[config.mk]
export PLATFORM = ihp-sg13g2
export DESIGN_NAME = uart_tx_mmio
export DESIGN_NICKNAME = d
export VERILOG_FILES = /design/src/rtl/uart_tx_mmio.sv
export SDC_FILE = /design/constraint.sdc
export NUM_CORES = 1
export LEC_CHECK = 0
export BUFFER_PORTS_ARGS = -buffer_cell sg13g2_buf_2
export CELL_PAD_IN_SITES_DETAIL_PLACEMENT = 1
export CELL_PAD_IN_SITES_GLOBAL_PLACEMENT = 2
export CORE_MARGIN = 24
export CORE_UTILIZATION = 39
export CTS_CLUSTER_SIZE = 6
export DETAILED_ROUTE_END_ITERATION = 8
export HOLD_SLACK_MARGIN = 0.15
export PLACE_DENSITY_LB_ADDON = 0.1
export SLEW_MARGIN = 20
export SYNTH_ARGS = -nofsm -noshare
export SYNTH_HDL_FRONTEND = slang
export SYNTH_SLANG_ARGS = --single-unit
[constraint.sdc]
create_clock -name clk -period 1.8 [get_ports clk]
set_clock_uncertainty 0.15 [all_clocks]
set_input_delay 0.09 -clock clk [delete_from_list [all_inputs] [get_ports clk]]
set_output_delay 0.09 -clock clk [all_outputs]
set_load 0.01 [all_outputs]
[src/rtl/uart_tx_mmio.sv]
// Memory-mapped UART transmitter: DATA/STATUS registers at BASE/BASE+1, 4-byte FIFO, 8N1 serialiser.
// Define UART_TX_PARITY_EN to insert an even-parity bit between the data bits and the stop bit.
module uart_tx_mmio #(
  parameter int             M          = 16,
  parameter logic [M-1:0]   BASE       = 16'hFF00,
  parameter int             DIV        = 16,
  parameter int             DEPTH_LOG2 = 2
) (
  input  logic         clk,
  input  logic         rst,
  input  logic [M-1:0] memAddr,
  input  logic [M-1:0] memWrite,
  input  logic         memWE,
  output logic [M-1:0] rdata,
  output logic         hit,
  output logic         tx
);

  localparam int             DEPTH       = 1 << DEPTH_LOG2;
  localparam int             CW          = DEPTH_LOG2 + 1;
  localparam int             BW          = $clog2(DIV);
  localparam logic [BW-1:0]  BAUD_RELOAD = BW'(DIV - 1);
  localparam logic [CW-1:0]  COUNT_FULL  = CW'(DEPTH);
  localparam logic [M-1:0]   ADDR_DATA   = BASE;
  localparam logic [M-1:0]   ADDR_STAT   = BASE + M'(1);

`ifdef UART_TX_PARITY_EN
  typedef enum logic [2:0] {
    S_IDLE   = 3'd0,
    S_START  = 3'd1,
    S_DATA   = 3'd2,
    S_STOP   = 3'd3,
    S_PARITY = 3'd4
  } state_t;
`else
  typedef enum logic [1:0] {
    S_IDLE  = 2'd0,
    S_START = 2'd1,
    S_DATA  = 2'd2,
    S_STOP  = 2'd3
  } state_t;
`endif

  state_t                r_state, w_state_next;
  logic [BW-1:0]         r_baud, w_baud_next;
  logic [2:0]            r_bit_idx, w_bit_idx_next;
  logic [7:0]            r_shift, w_shift_next;
  logic                  r_tx, w_tx_next;
`ifdef UART_TX_PARITY_EN
  logic                  r_parity, w_parity_next;
`endif

  logic [7:0]            r_mem [DEPTH];
  logic [DEPTH_LOG2-1:0] r_wptr, r_rptr;
  logic [CW-1:0]         r_count;
  logic                  r_ovf;

  logic                  w_full, w_empty, w_busy, w_bit_end;
  logic                  w_wr_data, w_wr_stat, w_push, w_pop;
  logic [7:0]            w_head;
  logic [M-1:0]          w_status;
  logic                  w_unused;

  assign w_full    = (r_count == COUNT_FULL);
  assign w_empty   = (r_count == '0);
  assign w_busy    = (r_state != S_IDLE);
  assign w_bit_end = (r_baud == '0);
  assign w_head    = r_mem[r_rptr];
  assign w_wr_data = memWE && (memAddr == ADDR_DATA);
  assign w_wr_stat = memWE && (memAddr == ADDR_STAT);

  // A pop in the same cycle frees the slot, so a write to a full FIFO still lands.
  assign w_pop  = !w_empty && ((r_state == S_IDLE) || (r_state == S_STOP && w_bit_end));
  assign w_push = w_wr_data && (!w_full || w_pop);

  always_ff @(posedge clk) begin
    if (w_push) begin
      r_mem[r_wptr] <= memWrite[7:0];
    end
  end

  always_ff @(posedge clk or negedge rst) begin
    if (!rst) begin
      r_wptr  <= '0;
      r_rptr  <= '0;
      r_count <= '0;
      r_ovf   <= 1'b0;
    end else begin
      if (w_push) begin
        r_wptr <= r_wptr + DEPTH_LOG2'(1);
      end
      if (w_pop) begin
        r_rptr <= r_rptr + DEPTH_LOG2'(1);
      end
      case ({w_push, w_pop})
        2'b10:   r_count <= r_count + CW'(1);
        2'b01:   r_count <= r_count - CW'(1);
        default: r_count <= r_count;
      endcase
      if (w_wr_stat) begin
        r_ovf <= 1'b0;
      end else if (w_wr_data && !w_push) begin
        r_ovf <= 1'b1;
      end
    end
  end

  always_ff @(posedge clk or negedge rst) begin
    if (!rst) begin
      r_state   <= S_IDLE;
      r_baud    <= '0;
      r_bit_idx <= '0;
      r_shift   <= '0;
      r_tx      <= 1'b1;
`ifdef UART_TX_PARITY_EN
      r_parity  <= 1'b0;
`endif
    end else begin
      r_state   <= w_state_next;
      r_baud    <= w_baud_next;
      r_bit_idx <= w_bit_idx_next;
      r_shift   <= w_shift_next;
      r_tx      <= w_tx_next;
`ifdef UART_TX_PARITY_EN
      r_parity  <= w_parity_next;
`endif
    end
  end

  always_comb begin
    w_state_next = r_state;
    case (r_state)
      S_IDLE:  if (!w_empty) w_state_next = S_START;
      S_START: if (w_bit_end) w_state_next = S_DATA;
`ifdef UART_TX_PARITY_EN
      S_DATA:   if (w_bit_end && r_bit_idx == 3'd7) w_state_next = S_PARITY;
      S_PARITY: if (w_bit_end) w_state_next = S_STOP;
`else
      S_DATA:  if (w_bit_end && r_bit_idx == 3'd7) w_state_next = S_STOP;
`endif
      S_STOP:  if (w_bit_end) w_state_next = w_empty ? S_IDLE : S_START;
      default: w_state_next = S_IDLE;
    endcase
  end

  // tx is computed from the next state so the registered line changes on the same edge as the state.
  always_comb begin
    w_baud_next    = r_baud;
    w_bit_idx_next = r_bit_idx;
    w_shift_next   = r_shift;
`ifdef UART_TX_PARITY_EN
    w_parity_next  = r_parity;
`endif
    if (w_pop) begin
      w_shift_next   = w_head;
      w_baud_next    = BAUD_RELOAD;
      w_bit_idx_next = '0;
`ifdef UART_TX_PARITY_EN
      w_parity_next  = ^w_head;
`endif
    end else if (r_state != S_IDLE) begin
      if (w_bit_end) begin
        w_baud_next = (w_state_next == S_IDLE) ? '0 : BAUD_RELOAD;
        if (r_state == S_DATA) begin
          w_shift_next   = r_shift >> 1;
          w_bit_idx_next = r_bit_idx + 3'd1;
        end
      end else begin
        w_baud_next = r_baud - BW'(1);
      end
    end

    w_tx_next = 1'b1;
    case (w_state_next)
      S_START:  w_tx_next = 1'b0;
      S_DATA:   w_tx_next = w_shift_next[0];
`ifdef UART_TX_PARITY_EN
      S_PARITY: w_tx_next = w_parity_next;
`endif
      default:  w_tx_next = 1'b1;
    endcase
  end

  assign w_status = {{(8 - CW){1'b0}}, r_count, 4'b0000, r_ovf, w_busy, w_empty, w_full};
  assign hit      = (memAddr == ADDR_DATA) || (memAddr == ADDR_STAT);
  assign rdata    = (memAddr == ADDR_STAT) ? w_status : '0;
  assign tx       = r_tx;
  assign w_unused = ^memWrite[M-1:8];

endmodule

# [Yosys cells after proc, flatten, opt, wreduce, memory -nomap -nowiden]
# Memory sizes are Yosys's and may differ from the RTL's.
# Cells that the tools add are included.
# Widths: inputs -> output; s select.
[word_totals] rom_bits=0 elab_cells=77 ram_bits=32 output_inout_bits=18 input_bits=35 regBits=26 n_memories=1 latchBits=0
[op_classes] reduce_logical=24 multipliers=0 n_eq_ne=11 div_mod_pow=0 bitwise=0 muxes=25 n_addsub=6 n_shift=0 order_cmp=0
[mem_list] memory="r_mem" depth=4 word_bits=8 read_ports=1 rd_clocked_by_memory_dff=0 wr=1 line_no="53" rtl="logic [7:0] r_mem [DEPTH];"
[op_table] operator="$eq 16x16->1 const B" count=2
[op_table] operator="$mux 8" count=4
[op_table] operator="$mux 4" count=4
[op_table] operator="$mux 3" count=4
[op_table] operator="$reduce_bool 2->1" count=6
[op_table] operator="$mux 11" count=1
[op_table] operator="$eq 2x2->1 const B" count=4
[op_table] operator="$mux 2" count=4
[op_table] operator="$pmux 2 s4" count=1
[op_table] operator="$logic_and 1x1->1" count=7
[op_table] operator="$add 3x1->3 const B" count=2
[op_table] operator="$eq 2x1->1 const B" count=3
[op_table] operator="$eq 3x3->1 const B" count=2
[op_table] operator="$pmux 3 s2" count=1
[op_table] operator="$mux 1" count=5
[op_table] operator="$add 2x1->2 const B" count=2
[op_table] operator="$logic_not 2->1" count=2
[op_table] operator="$logic_not 4->1" count=1
[op_table] operator="$sub 4x1->4 const B" count=1
[op_table] operator="$logic_not 1->1" count=3
[op_table] operator="$logic_not 3->1" count=1
[op_table] operator="$logic_or 1x1->1" count=3
[op_table] operator="$reduce_and 3->1" count=1
[op_table] operator="$sub 3x1->3 const B" count=1
[op_table] operator="$pmux 1 s2" count=1

# [Logic depth before layout (Yosys ltp)]
# Gate-level depths: netlist of run 1.
[logic_depth] depth_word=10 ltp_mapped=8 mapped_depth_nobuf=5

# [Worst setup path after synthesis of run 1]
# OpenSTA, ideal clock, no wires.
[synth_timing] path_type="register to register" startpoint="register r_baud[0]" endpoint="memory r_mem[1][0]" path_stages_with_launch=7 synth_period_minus_slack_ns=1.639 setup_time_ns=0.122 path_buffers=1 arrival_ns=1.367 setup_slack_ns=0.161 t_required_ns=1.528 cell_sequence="dfrbpq_1 > or4_1 > a221oi_1 > buf_2 > nor2b_2 > nor4_2 > mux2_1"
[synth_between] elab_chain_len=8
[synth_lines] item="from (decl)" line_no="45" rtl="logic [BW-1:0] r_baud, w_baud_next;"
[synth_lines] item="from (signal assigned)" line_no="120" rtl="r_baud <= w_baud_next;"
[synth_lines] item="$logic_not 4->1" line_no="67" rtl="assign w_bit_end = (r_baud == '0);"
[synth_lines] item="$logic_and 1x1->1" line_no="73" rtl="assign w_pop = !w_empty && ((r_state == S_IDLE) || (r_state == S_STOP && w_bit_end));"
[synth_lines] item="$logic_or 1x1->1" line_no="73"
[synth_lines] item="$logic_and 1x1->1" line_no="73"
[synth_lines] item="$logic_or 1x1->1" line_no="74" rtl="assign w_push = w_wr_data && (!w_full || w_pop);"
[synth_lines] item="$logic_and 1x1->1" line_no="74"
[synth_lines] item="$mux 1" line_no="77" rtl="if (w_push) begin"
[synth_lines] item="$mux 1 (implied by the code)" line_no="78" rtl="r_mem[r_wptr] <= memWrite[7:0];"
[synth_lines] item="to (decl)" line_no="53"
# No other way between the ends.

# [Worst setup path in the final report of run 1]
[layout_timing] startpoint="input memAddr[7]" endpoint="output rdata[0]"
[layout_between] elab_chain_len=2
[layout_lines] item="from (decl)" line_no="11" rtl="input logic [M-1:0] memAddr,"
[layout_lines] item="$eq 16x16->1" line_no="186" rtl="assign rdata = (memAddr == ADDR_STAT) ? w_status : '0;"
[layout_lines] item="$mux 11" line_no="186"
[layout_lines] item="to (decl)" line_no="14" rtl="output logic [M-1:0] rdata,"
# No other way between the ends.

==> results.md, run 1 <==
Run status:
- The flow ran to the end, but the final reports show violations.
- The checks that failed: fanout limit.

Pwr:
- The post-route total power is between 2 and 3 mW.
- In this run, the clock network consumes 37.3% of the power.
- The switching portion of total power is 14.59%.
- The internal power consumption is ~2.4 mW.
- The net switching power is a little over 400 uW.
- The worst-case IR drop observed on VDD is ~6700 uV.
- In this run the power density over the cells is about 420 nW/um^2.
- The fraction of power consumed by combinational cells is 2.5%.
- In this run the static leakage power is 414.3 nW.
- Sequential cells account for 60.2% of the total power.

Routing:
- The number of antenna-violating nets in the routed design is 0.
- Using the TritonRoute via totals, the vias-per-cell ratio works out to between 5 and 6.
- The total vias in the final route is around 2100.
- The routed design has between 9000 and 10000 microns of wire.
- The first-pass iteration count of the detailed router is 5.
- The detailed router finished its first iteration with 57 violations.
- The DRC violation count after routing is 0.
- The post-detailed-route wirelength per cell is 24.96 microns.

Layout:
- The most common cell after layout, fill and taps aside is sg13g2_dfrbpq_1.
- The number of diodes added for antenna fixing is 0.
- Cells with a size suffix above 1 make up about 17% of the layout.
- Leaving out fill and tap cells, the most frequent cells in the layout are sg13g2_dfrbpq_1 (58), sg13g2_mux2_1 (49), sg13g2_buf_2 (39).
- The net total in the final layout is about 420.
- From synthesis to final layout, the design area changed by 26.37%.
- In the final layout, the multi-input gates occupy 2204 sq um.
- Cells fill between 50 and 60% of the core in the end.
- Registers take between 2000 and 3000 sq um.
- The number of fill cells in the layout is approximately 850.

STA:
- The max-slew headroom at the worst pin is 89.18%.
- In the finished design, the share of the clock period the worst path needs comes to a little over nine tenths.
- The hold slack is ~150 ps.
- The clock period minus final worst setup slack is 1686 ps.
- The final number of setup-violating endpoints is 0.
- The number of max-fanout violations in the final report came to 1.
- The final hold violation count is 0.
- The number of slew-limit violations in the final report came to 0.
- Derived from the worst setup path, the maximum achievable clock frequency is 0.5930 GHz.
- For the pin with the worst max-slew slack, the measured transition is roughly 270 ps.

Global routing:
- The number of antenna violations at the first check in global routing is 0.
- The total overflow left after global routing is 0.
- Entering global routing, the biggest net connects 17 pins.
- The number of global-route vias before repair was 2383.
- The first-pass GRT wire length is roughly 15000 microns.
- Global routing used just over 5% of the available tracks across all layers.

Setup path:
- The maximum net fanout on the critical path is 7.
- The worst path required time is about 1600 ps.
- The element type at the critical path end is a primary output.
- The worst setup path is of the in -> out kind.
- The worst setup path is launched from an input pin.
- The data arrival time of the critical path is ~1500 ps.

Place:
- The congestion estimate from routability-driven global placement came to about 0.51.
- The count of input and output buffers is 35.
- The wire-length estimate of the detail-placed layout is approximately 7200 microns.

Floorplan:
- The die covers 27050 sq um.
- From bottom edge to top edge, the die measures between 150 and 200 microns.
- After floorplanning, the core was divided into 30 placement rows.
- In this run the horizontal extent of the chip is around 160 microns.
- The area inside the core boundary is roughly 13000 sq um.
- Pin placement for this block handled 53 I/O pins.
- The design received a total of 0 well taps at floorplan.
- The effective utilization at floorplan is about 40%.

Synthesis:
- The netlist area before placement is 5291 sq um.
- After synthesis the netlist holds a flip-flop and latch count of slightly below 60.
- After synthesis, flip-flops and latches occupy between 50% and 60% of the total area.
- The number of synthesis warnings is 1.
- Among all flip-flop cells after synthesis, the most frequent one is sg13g2_dfrbpq_1.
- After synthesis, the mean cell area works out to 20.12 sq um.
- The post-synthesis instance total is 263.
- The synthesized netlist contains 32 unique library cells.

Min path:
- The worst hold path belongs to the class reg -> reg.

CTS:
- The root buffer cell chosen for the clock tree is sg13g2_buf_4.
- The tree built by TritonCTS fans out to 58 sinks.
- Clock tree synthesis inserted a total of 17 buffers.
- The clock tree from TritonCTS is built.
- The maximum root-to-sink buffer count is 2.
- The maximum level of the CTS H-tree is 4.
- Clock latency on the worst-skew pair, taken at its later pin, is about 330 ps.
- The clock transition at the registers of the reported paths is 30 ps.

Flow run:
- The tool flagged a number of max-cap violations equal to 0.
[worst paths after layout]
check,start,to,slack [ps],cells after the start
min in group asynchronous,rst,r_state[0],220,2
max in group asynchronous,rst,r_rptr[1],960,3
worst min-delay path,r_shift[6],r_shift[6],150,2
worst max register to register,r_baud[1],r_mem[0][7],120,8
worst max-delay path,memAddr[7],rdata[0],110,9
worst min register to register,r_shift[6],r_shift[6],150,2
[layer usage]
| layer | vias to the layer above | routed length (microns) | global-route usage [%] |
|---|---|---|---|
| Metal1 | 1170 | - | - |
| Metal2 | 921 | 5383 | 12.85 |
| Metal3 | 8 | 4162 | 8.266 |
| Metal4 | 0 | 65 | 0 |
| Metal5 | - | 0 | 0 |
[Yosys cell counts (all sizes together) (4+ instances only)]
master   n  area (sq um)
nand4    4         43.55
and2    10         90.72
a21oi    8         72.58
inv     15         81.65
buf     20         150.6
nor2    11         79.83
o21ai    6         54.43
nor3     5         45.36
or2      5         45.36
xnor2    7         101.6
dfrbpq  58          2841
nor4     6         108.9
nand2    9         65.32
a221oi   4         58.06
xor2     4         58.06
nand3    4         36.29
mux2    49         889.1
nor2b    6         58.06
nand2b   6         54.43
a22oi   12         130.2
[kinds of logic after synthesis]
family | Yosys count | synth area share [%]
AND/OR/NAND/NOR | 75 | 14.16
flip-flops | 58 | 53.71
multiplexers | 51 | 18.25
other | 2 | 0.2744
XOR/XNOR | 11 | 3.018
buffers and inverters | 35 | 4.390
AO/OA/AOI/OAI | 31 | 6.199
[per-stage QoR]
| step | instances | setup WS, ps | setup TNS [ps] | area [sq um] |
|---|---|---|---|---|
| 5_1_grt | 385 | -15.56 | -22.93 | 6686 |
| 4_1_cts | 383 | 17.62 | 0 | 6672 |
| 2_1_floorplan | 302 | 160.6 | 0 | 5574 |
| 3_5_place_dp | 341 | 105.6 | 0 | 5937 |
| 6_report | 385 | 113.6 | 0 | 6686 |
| 3_3_place_gp | 341 | 142.3 | 0 | 5937 |
[sequential cells by signal, summed over array words and instances (netlist names)]
signal	cells
r_shift	8
r_wptr	2
r_bit_idx	3
r_rptr	2
r_mem	32
tx	1
r_state	2
r_baud	4
r_ovf	1
r_count	3
[power by group through the flow]
stage                     logic (mW)  registers (mW)  clock network [mW]
after CTS                     0.0703            1.71                1.08
final                         0.0721            1.71                1.06
after floorplan               0.0197            1.73                   0
after global placement        0.0490            1.72                   0
after global routing          0.0800            1.71                1.14
after detailed placement      0.0496            1.72                   0
[worst max-delay path, stage by stage]
cell,delay (ps)
sg13g2_dlygate4sd3_1,360
sg13g2_buf_2,80
sg13g2_nor2b_1,80
sg13g2_nand4_1,190
sg13g2_buf_1,120
sg13g2_nor3_1,130
sg13g2_and2_2,180
sg13g2_and3_1,140
sg13g2_buf_2,80
[timing repair]
action,in CTS,in global routing
gates resized for setup,0,2
endpoints found under the hold margin,56,0
setup buffers,0,3
hold buffers,19,0
setup endpoints to repair,0,10
[layout make-up]
class	instances	share of cell area, %
Tie cell	41	4.450
Clock buffer	17	5.862
Inverter	15	1.221
Clock inverter	6	0.4885
Timing Repair Buffer	80	12.51
Sequential cell	58	42.50
Multi-Input combinational cell	168	32.97
Power figures use the tool's default switching activity.
==> run 2, diff against run 1 <==
--- a/config.mk
+++ b/config.mk
@@ -5,11 +5,12 @@
 export SDC_FILE = /design/constraint.sdc
 export NUM_CORES = 1
 export LEC_CHECK = 0
+export ABC_AREA = 1
 export BUFFER_PORTS_ARGS = -buffer_cell sg13g2_buf_2
 export CELL_PAD_IN_SITES_DETAIL_PLACEMENT = 1
 export CELL_PAD_IN_SITES_GLOBAL_PLACEMENT = 2
 export CORE_MARGIN = 24
-export CORE_UTILIZATION = 39
+export CORE_UTILIZATION = 36
 export CTS_CLUSTER_SIZE = 6
 export DETAILED_ROUTE_END_ITERATION = 8
 export HOLD_SLACK_MARGIN = 0.15
==> results.md, run 2 <==
CTS:
- The clock latency on the worst-skew pair came to 330 ps (about the same).
- The clock buffer count from CTS was 17 (unchanged).
- The maximum level of the CTS H-tree came to 4 (unchanged).
- The maximum root-to-sink buffer count was 2 (unchanged).
- TritonCTS built the clock tree.
- The clock tree root driver cell is sg13g2_buf_4.
- The clock transition at the registers of the reported paths is 30 ps (about the same).
- The sink count of the clock tree is 58 (unchanged).

Synthesis:
- After synthesis, the most frequently instantiated cells are sg13g2_nand2_1 (94), sg13g2_dfrbpq_1 (58), sg13g2_inv_1 (51), sg13g2_o21ai_1 (48), sg13g2_nor2_1 (26).
- The sequential element share of the synthesized area came to 51.79% (-1.9 points).
- The most frequent cell after synthesis is sg13g2_nand2_1.
- The netlist area before placement is 5487 sq um (+3.7%).
- The flip-flop cell with the highest count after synthesis is sg13g2_dfrbpq_1.
- The synthesized area per cell was 14.52 sq um (-28%).
- The number of register bits inferred by synthesis is 58 (unchanged).
- The distinct cell type count of the synthesized netlist was 29 (-9.4%).
- The number of synthesis warnings is 1 (unchanged).
- After synthesis, the cell types taking the most area are sg13g2_dfrbpq_1 (52%), sg13g2_nand2_1 (12%), sg13g2_o21ai_1 (7.9%).
- The post-synthesis instance total is 378 (+44%).
- The post-synthesis cell type with the largest combined area is sg13g2_dfrbpq_1.
- The share of the synthesized area in the top cell type is 51.79% (-1.9 points).

Run status:
- The checks that failed: fanout limit.
- The flow ran to the end, but the final reports show violations.

Floorplan:
- The I/O pin total is 53 (unchanged).
- The die outline width was 171.5 microns (+4.2%).
- The count of inserted tapcells is 0 (unchanged).
- The floorplan die height was 171.5 microns (+4.2%).
- The number of rows created at floorplan is 32 (+6.7%).
- The area enclosed by the die boundary is 29400 sq um (+8.7%).
- The effective utilization at floorplan is 36.77% (-3.4 points).
- The area inside the core boundary was 14920 sq um (+13%).

Setup path:
- The worst reg2reg path endpoint is r_mem[3][0].
- The launch point of the worst path is memAddr[15].
- The element type at the critical path end is a register.
- The worst path required time was 1850 ps (+290 ps).
- The setup slack of the most critical reg-to-reg path is 190 ps (+70 ps).
- The startpoint-to-endpoint class of the critical path is in -> reg.
- The maximum net fanout on the critical path came to 5 (-2).
- The data arrival time of the critical path is 1790 ps (+340 ps).
- The startpoint of the most critical register-to-register path is r_state[1].
- The worst-case reg-to-reg path depth is 10 (+2).
- The worst setup path is launched from an input pin.

Pwr:
- The post-route total power is 2.884 mW (+1.6%).
- The power per cell area is 392.2 nW/um^2 (-7.6%).
- The leakage power figure is 463.9 nW (+12%).
- The worst supply voltage drop on vdd is 19890 uV (+200%).

STA:
- The final number of setup-violating endpoints is 0 (unchanged).
- The number of slew-limit violations in the final report is 0 (unchanged).
- The final hold violation count is 0 (unchanged).
- The max-slew headroom at the worst pin was 88.23% (-0.96 points).
- The number of max-fanout violations in the final report came to 1 (unchanged).
- The maximum clock rate is 0.5737 GHz (-3.2%).
- Setup repair after global routing left no endpoint under its margin.
- The final setup TNS came to 0 ps (unchanged).
- The slew at the pin with the worst max-slew slack is 295.2 ps (+23.97 ps).
- The clock period minus final worst setup slack is 1743 ps (+56.65 ps).
- The final critical-path share of the clock period is 96.84% (+3.1 points).

Routing:
- The violation count after the first detailed-routing iteration is 102 (+79%).
- The first-pass iteration count of the detailed router came to 4 (-1).
- The wire length on Metal4 is 115 microns (+77%).
- The post-detailed-route wirelength per cell came to 22.61 microns (-9.4%).
- The number of antenna-violating nets in the routed design is 0 (unchanged).
- The total vias in the final route is 2793 (+33%).
- The final wirelength was 12010 microns (+25%).
- The ratio of routed vias to standard cells is 5.260 (-3.5%).
- The DRC violation count after routing is 0 (unchanged).
- The routed length on Metal2 is 6943 microns (+29%).
- The sum of Metal3 wire segment lengths after detailed routing is 4948 microns (+19%).

Layout:
- The most common cell after layout, fill and taps aside is sg13g2_nand2_1.
- The flip-flop count of the largest register after layout came to 32 (unchanged).
- The area growth from synthesis to layout is 33.99%.
- The net total in the final layout is 562 (+35%).
- The number of diodes added for antenna fixing is 0 (unchanged).
- The largest registers in the layout are r_mem x32, r_shift x8, r_baud x4.
- The top register by number of flip-flops is r_mem.
- Leaving out fill and tap cells, the most frequent cells in the layout are sg13g2_nand2_1 (93), sg13g2_dfrbpq_1 (58), sg13g2_inv_1 (57).
- The fraction of layout instances using a drive strength above 1 is 12.81% (-3.8 points).

Global routing:
- The sum of overflow across all layers after global routing is 0 (unchanged).
- The number of antenna violations at the first check in global routing is 0 (unchanged).
- The overall global routing resource usage was 5.837% (+0.69 points).
- The pin count of the biggest net entering global routing was 17 (unchanged).
- The first-pass GRT wire length came to 19270 microns (+26%).
- The number of global-route vias before repair is 3046 (+28%).

Min path:
- For hold timing, the worst endpoint is r_mem[0][2].
- The launch point of the worst hold path is r_mem[0][2].
- The worst hold path belongs to the class reg -> reg.
- The cell depth of the worst min-delay path came to 2 (unchanged).

Place:
- The placer congestion estimate is 0.4821 (-6.3%).
- The HPWL after detailed placement is 8620 microns (+20%).
- The count of input and output buffers is 35 (unchanged).

Flow run:
- The number of maximum-capacitance violations is 0 (unchanged).
[run 2: cell count changes after synthesis, moves of 5 or more]
cell and change:
sg13g2_mux2_1 -45, sg13g2_a21oi_1 +9, sg13g2_nand2_1 +85, sg13g2_nand3_1 +9
sg13g2_inv_1 +36, sg13g2_and2_1 -9, sg13g2_a22oi_1 -6, sg13g2_or2_1 -5
sg13g2_buf_4 +5, sg13g2_nor2_1 +15, sg13g2_o21ai_1 +42, sg13g2_buf_1 -5
[run 2: cell families after synthesis]
| family | share of synthesized area (%) |
|---|---|
| and+or+nand+nor | 22.88 |
| AOI/OAI and AO/OA | 13.19 |
| buffers and inverters | 9.227 |
| DFF | 51.79 |
| xor gates and xnor gates | 1.323 |
| muxes | 1.323 |
| other | 0.2646 |
[run 2: worst max-delay path, stage by stage]
cell and delay, ps:
sg13g2_dlygate4sd3_1 350, sg13g2_buf_2 90, sg13g2_nand3_1 90, sg13g2_dlygate4sd3_1 410
sg13g2_nor4_2 120, sg13g2_buf_2 130, sg13g2_nand4_1 120, sg13g2_buf_2 130
sg13g2_buf_1 70, sg13g2_buf_1 100, sg13g2_o21ai_1 90
[run 2: worst max-delay path by stage]
stage,depth (start not counted),endpoint
2_1_floorplan,9,r_mem[3][0]
3_3_place_gp,8,r_mem[3][2]
3_5_place_dp,8,r_mem[3][1]
4_1_cts,11,r_ovf
5_1_grt,10,r_mem[2][2]
6_report,11,r_mem[3][0]
[run 2: stage by stage]
| step | utilization (%) | hold slack (ps) | setup WS, ps | instances | cell area (sq um) |
|---|---|---|---|---|---|
| after floorplan | - | 37.01 | 514.2 | 417 | 5770 |
| after global placement | 40.56 | 128.6 | 61.65 | 452 | 6053 |
| after detailed placement | 40.56 | 130.4 | 7.019 | 452 | 6053 |
| after CTS | 48.82 | 150.0 | 13.16 | 526 | 7285 |
| after global routing | 49.27 | 164.4 | 0.6184 | 531 | 7352 |
| final | 49.27 | 141.2 | 56.94 | 531 | 7352 |
[run 2: power breakdown]
| group | internal (mW) | switching (mW) |
|---|---|---|
| Sequential | 1.71 | 0.0000460 |
| Combinational | 0.0535 | 0.0494 |
| Clock | 0.678 | 0.388 |
| Total | 2.45 | 0.438 |
[run 2: per-layer routing]
metal / global-route usage (%) / up-vias / part of all wire [%]
Metal1: - / 1512 / -
Metal2: 15.28 / 1260 / 58
Metal3: 8.804 / 21 / 41
Metal5: 0 / - / 0
Metal4: 0 / 0 / 0.96
[run 2: layout make-up]
cell class | count | area, sq um
sequential | 58 | 2841
inverter | 51 | 277.6
timing repair buffer | 114 | 1383
multi-input combinational | 244 | 2128
tie | 41 | 297.6
fill | 1061 | 7570
clock buffer | 17 | 391.9
clock inverter | 6 | 32.66
[run 2: timing repair]
action                                  4_1_cts  5_1_grt
hold buffers                                 48        2
pin swaps                                     0        3
endpoints found under the hold margin        58        3
gates resized for setup                       0        4
setup buffers                                 3        4
endpoints found under the setup margin        2       33
==> run 3, diff against run 2 <==
--- a/config.mk
+++ b/config.mk
@@ -6,7 +6,7 @@
 export NUM_CORES = 1
 export LEC_CHECK = 0
 export ABC_AREA = 1
-export BUFFER_PORTS_ARGS = -buffer_cell sg13g2_buf_2
+export BUFFER_PORTS_ARGS = -buffer_cell sg13g2_buf_4
 export CELL_PAD_IN_SITES_DETAIL_PLACEMENT = 1
 export CELL_PAD_IN_SITES_GLOBAL_PLACEMENT = 2
 export CORE_MARGIN = 24
@@ -15,6 +15,7 @@
 export DETAILED_ROUTE_END_ITERATION = 8
 export HOLD_SLACK_MARGIN = 0.15
 export PLACE_DENSITY_LB_ADDON = 0.1
+export RECOVER_POWER = 50
 export SLEW_MARGIN = 20
 export SYNTH_ARGS = -nofsm -noshare
 export SYNTH_HDL_FRONTEND = slang
==> results.md, run 3 (same netlist as run 2, synthesis figures left out) <==
Layout:
- The number of fill cells in the layout came to 1059 (-0.19%).
- The utilization of the core after routing is 50.35% (+1.1 points).
- In the final layout, the registers with the most flip-flops are r_mem x32, r_shift x8, r_baud x4.
- The number of diodes added for antenna fixing came to 0 (unchanged).
- Leaving out fill and tap cells, the most frequent cell in the layout is sg13g2_nand2_1.
- The net total in the final layout is 564 (+0.36%).
- The flip-flop count of the largest register after layout is 32 (unchanged).
- The fraction of layout instances using a drive strength above 1 came to 10.69% (-2.1 points).
- Leaving out fill and tap cells, the most frequent cells in the layout are sg13g2_nand2_1 (93), sg13g2_dfrbpq_1 (58), sg13g2_inv_1 (57).
- The area growth from synthesis to layout is 36.94%.
- The top register by number of flip-flops is r_mem.

Setup path:
- The total number of cells along the worst setup path is 10 (-1).
- The stage delay of the slowest cell on the critical path is 400 ps (about the same).
- The number of buffer and inverter instances along the worst setup path is 6 (-1).
- The setup slack of the most critical reg-to-reg path is 160 ps (-30 ps).
- Grouping stages by cell kind, the critical path spends the most delay in buffers and inverters.
- The worst-case reg-to-reg path depth is 8 (-2).
- The startpoint type of the worst setup path is an input pin.
- STA classifies the critical path endpoint as a register.
- The maximum net fanout on the critical path is 8 (+3).
- The data arrival time of the critical path is 1800 ps (about the same).
- The signal on the critical path passes through dlygate4sd3_1 > buf_4 > nand3_1 > dlygate4sd3_1 > nor4_2 > buf_2 > nand3_1 > buf_4 > buf_1 > o21ai_1.
- The cell at the slowest stage of the critical path is sg13g2_dlygate4sd3_1.
- The startpoint-to-endpoint class of the critical path is in -> reg.
- The worst path required time is 1850 ps (about the same).

CTS:
- TritonCTS built the clock tree.
- The clock tree root driver cell is sg13g2_buf_4.
- The clock latency on the worst-skew pair is 330 ps (about the same).
- The clock transition at the registers of the reported paths is 30 ps (about the same).
- The sink count of the clock tree came to 58 (unchanged).
- The maximum root-to-sink buffer count is 2 (unchanged).
- The clock buffer count from CTS came to 17 (unchanged).
- The maximum level of the CTS H-tree is 4 (unchanged).

Global routing:
- The number of antenna violations at the first check in global routing is 0 (unchanged).
- The number of global-route vias before repair came to 3129 (+2.7%).
- The sum of overflow across all layers after global routing was 0 (unchanged).
- The overall global routing resource usage is 5.718% (-0.12 points).
- The first-pass GRT wire length is 18930 microns (-1.8%).
- The pin count of the biggest net entering global routing came to 17 (unchanged).

Floorplan:
- The floorplan die height was 171.5 microns (unchanged).
- The count of inserted tapcells was 0 (unchanged).
- The I/O pin total came to 53 (unchanged).
- The area enclosed by the die boundary was 29400 sq um (unchanged).
- The effective utilization at floorplan was 36.77% (unchanged).
- The die outline width came to 171.5 microns (unchanged).
- The number of rows created at floorplan is 32 (unchanged).
- The area inside the core boundary is 14920 sq um (unchanged).

STA:
- The number of slew-limit violations in the final report is 0 (unchanged).
- The final critical-path share of the clock period came to 97.30% (+0.46 points).
- The minimum setup slack in the final design is 48.68 ps (-8.264 ps).
- The slew at the pin with the worst max-slew slack is 306.7 ps (+11.45 ps).
- The max-slew headroom at the worst pin is 87.77% (-0.46 points).
- The final number of setup-violating endpoints is 0 (unchanged).
- The clock period minus final worst setup slack was 1751 ps (+8.264 ps).
- The maximum clock rate is 0.5710 GHz (-0.47%).
- The number of max-fanout violations in the final report is 1 (unchanged).
- The final hold violation count is 0 (unchanged).

Place:
- The setup slack at placement came to 12.65 ps (+5.635 ps).
- The count of input and output buffers is 35 (unchanged).
- The HPWL after detailed placement was 8542 microns (-0.90%).
- The placer congestion estimate is 0.4841 (+0.41%).

Routing:
- The violation count after the first detailed-routing iteration came to 113 (+11%).
- The ratio of routed vias to standard cells is 5.203 (-1.1%).
- The total vias in the final route was 2773 (-0.72%).
- The DRC violation count after routing is 0 (unchanged).
- The final wirelength is 11670 microns (-2.8%).
- The first-pass iteration count of the detailed router is 4 (unchanged).
- The post-detailed-route wirelength per cell was 21.90 microns (-3.2%).
- The number of antenna-violating nets in the routed design is 0 (unchanged).

Pwr:
- The worst supply voltage drop on vdd is 5126 uV (-74%).
- The power per cell area was 385.7 nW/um^2 (-1.7%).
- The leakage power figure came to 456.2 nW (-1.7%).

Min path:
- The cell depth of the worst min-delay path is 2 (unchanged).
- In this run the worst hold path is classified as reg -> reg.

Flow run:
- The number of maximum-capacitance violations is 0 (unchanged).

Run status:
- The flow ran to the end, but the final reports show violations.
- The checks that failed: fanout limit.
[run 3: timing repair]
item                       CTS  global route
hold endpoints to repair    65             0
gates resized for setup      0             3
hold buffers                48             0
setup buffers                2             6
setup endpoints to repair    4            26
pin swaps                    0             4
[run 3: worst paths after layout]
| check | from | endpoint |
|---|---|---|
| max in group asynchronous | rst | r_shift[7] |
| min in group asynchronous | rst | r_bit_idx[0] |
| min | r_mem[3][0] | r_mem[3][0] |
| max reg2reg | r_state[1] | r_shift[1] |
| max | memAddr[9] | r_mem[0][2] |
| min reg2reg | r_mem[3][0] | r_mem[3][0] |
[run 3: worst register-to-register path, stage delays in order (launching register included)]
cell,delay (ps)
sg13g2_dfrbpq_1,240
sg13g2_xnor2_1,130
sg13g2_nand2_1,140
sg13g2_a21oi_2,150
sg13g2_buf_1,180
sg13g2_nand2_1,230
sg13g2_a21oi_1,160
sg13g2_a21oi_1,60
sg13g2_a22oi_1,70
[run 3: layer usage]
layer | part of all wire (%) | vias to the layer above | routed length [microns] | GRT usage (%)
Metal4 | 0.75 | 0 | 88 | 0.1238
Metal5 | 0 | - | 0 | 0
Metal3 | 41 | 7 | 4797 | 8.696
Metal2 | 58 | 1247 | 6786 | 14.75
Metal1 | - | 1519 | - | -
[run 3: area by class of cell]
type	count	area [sq um]	area share (%)
Multi-Input combinational cell	244	2125	28.28
Clock inverter	6	32.66	0.4347
Sequential cell	58	2841	37.82
Clock buffer	17	391.9	5.216
Timing Repair Buffer	116	1548	20.60
Tie cell	41	297.6	3.960
Inverter	51	277.6	3.695
[run 3: stage by stage]
step           power [mW]  cell area [sq um]  std cells  hold slack [ps]  TNS, ps
2_1_floorplan       1.761               5770        417            37.01        0
3_3_place_gp        1.804               6232        454            128.5        0
3_5_place_dp        1.805               6232        454            132.7        0
4_1_cts             2.918               7463        527            150.2        0
5_1_grt             2.992               7513        533            163.9   -45.08
6_report            2.898               7513        533            145.4        0
[run 3: power by group]
| part | switching [mW] | internal (mW) | total (mW) |
|---|---|---|---|
| registers | 0.0000437 | 1.71 | 1.71 |
| clock network | 0.390 | 0.678 | 1.07 |
| logic | 0.0489 | 0.0662 | 0.115 |
| total | 0.439 | 2.46 | 2.90 |
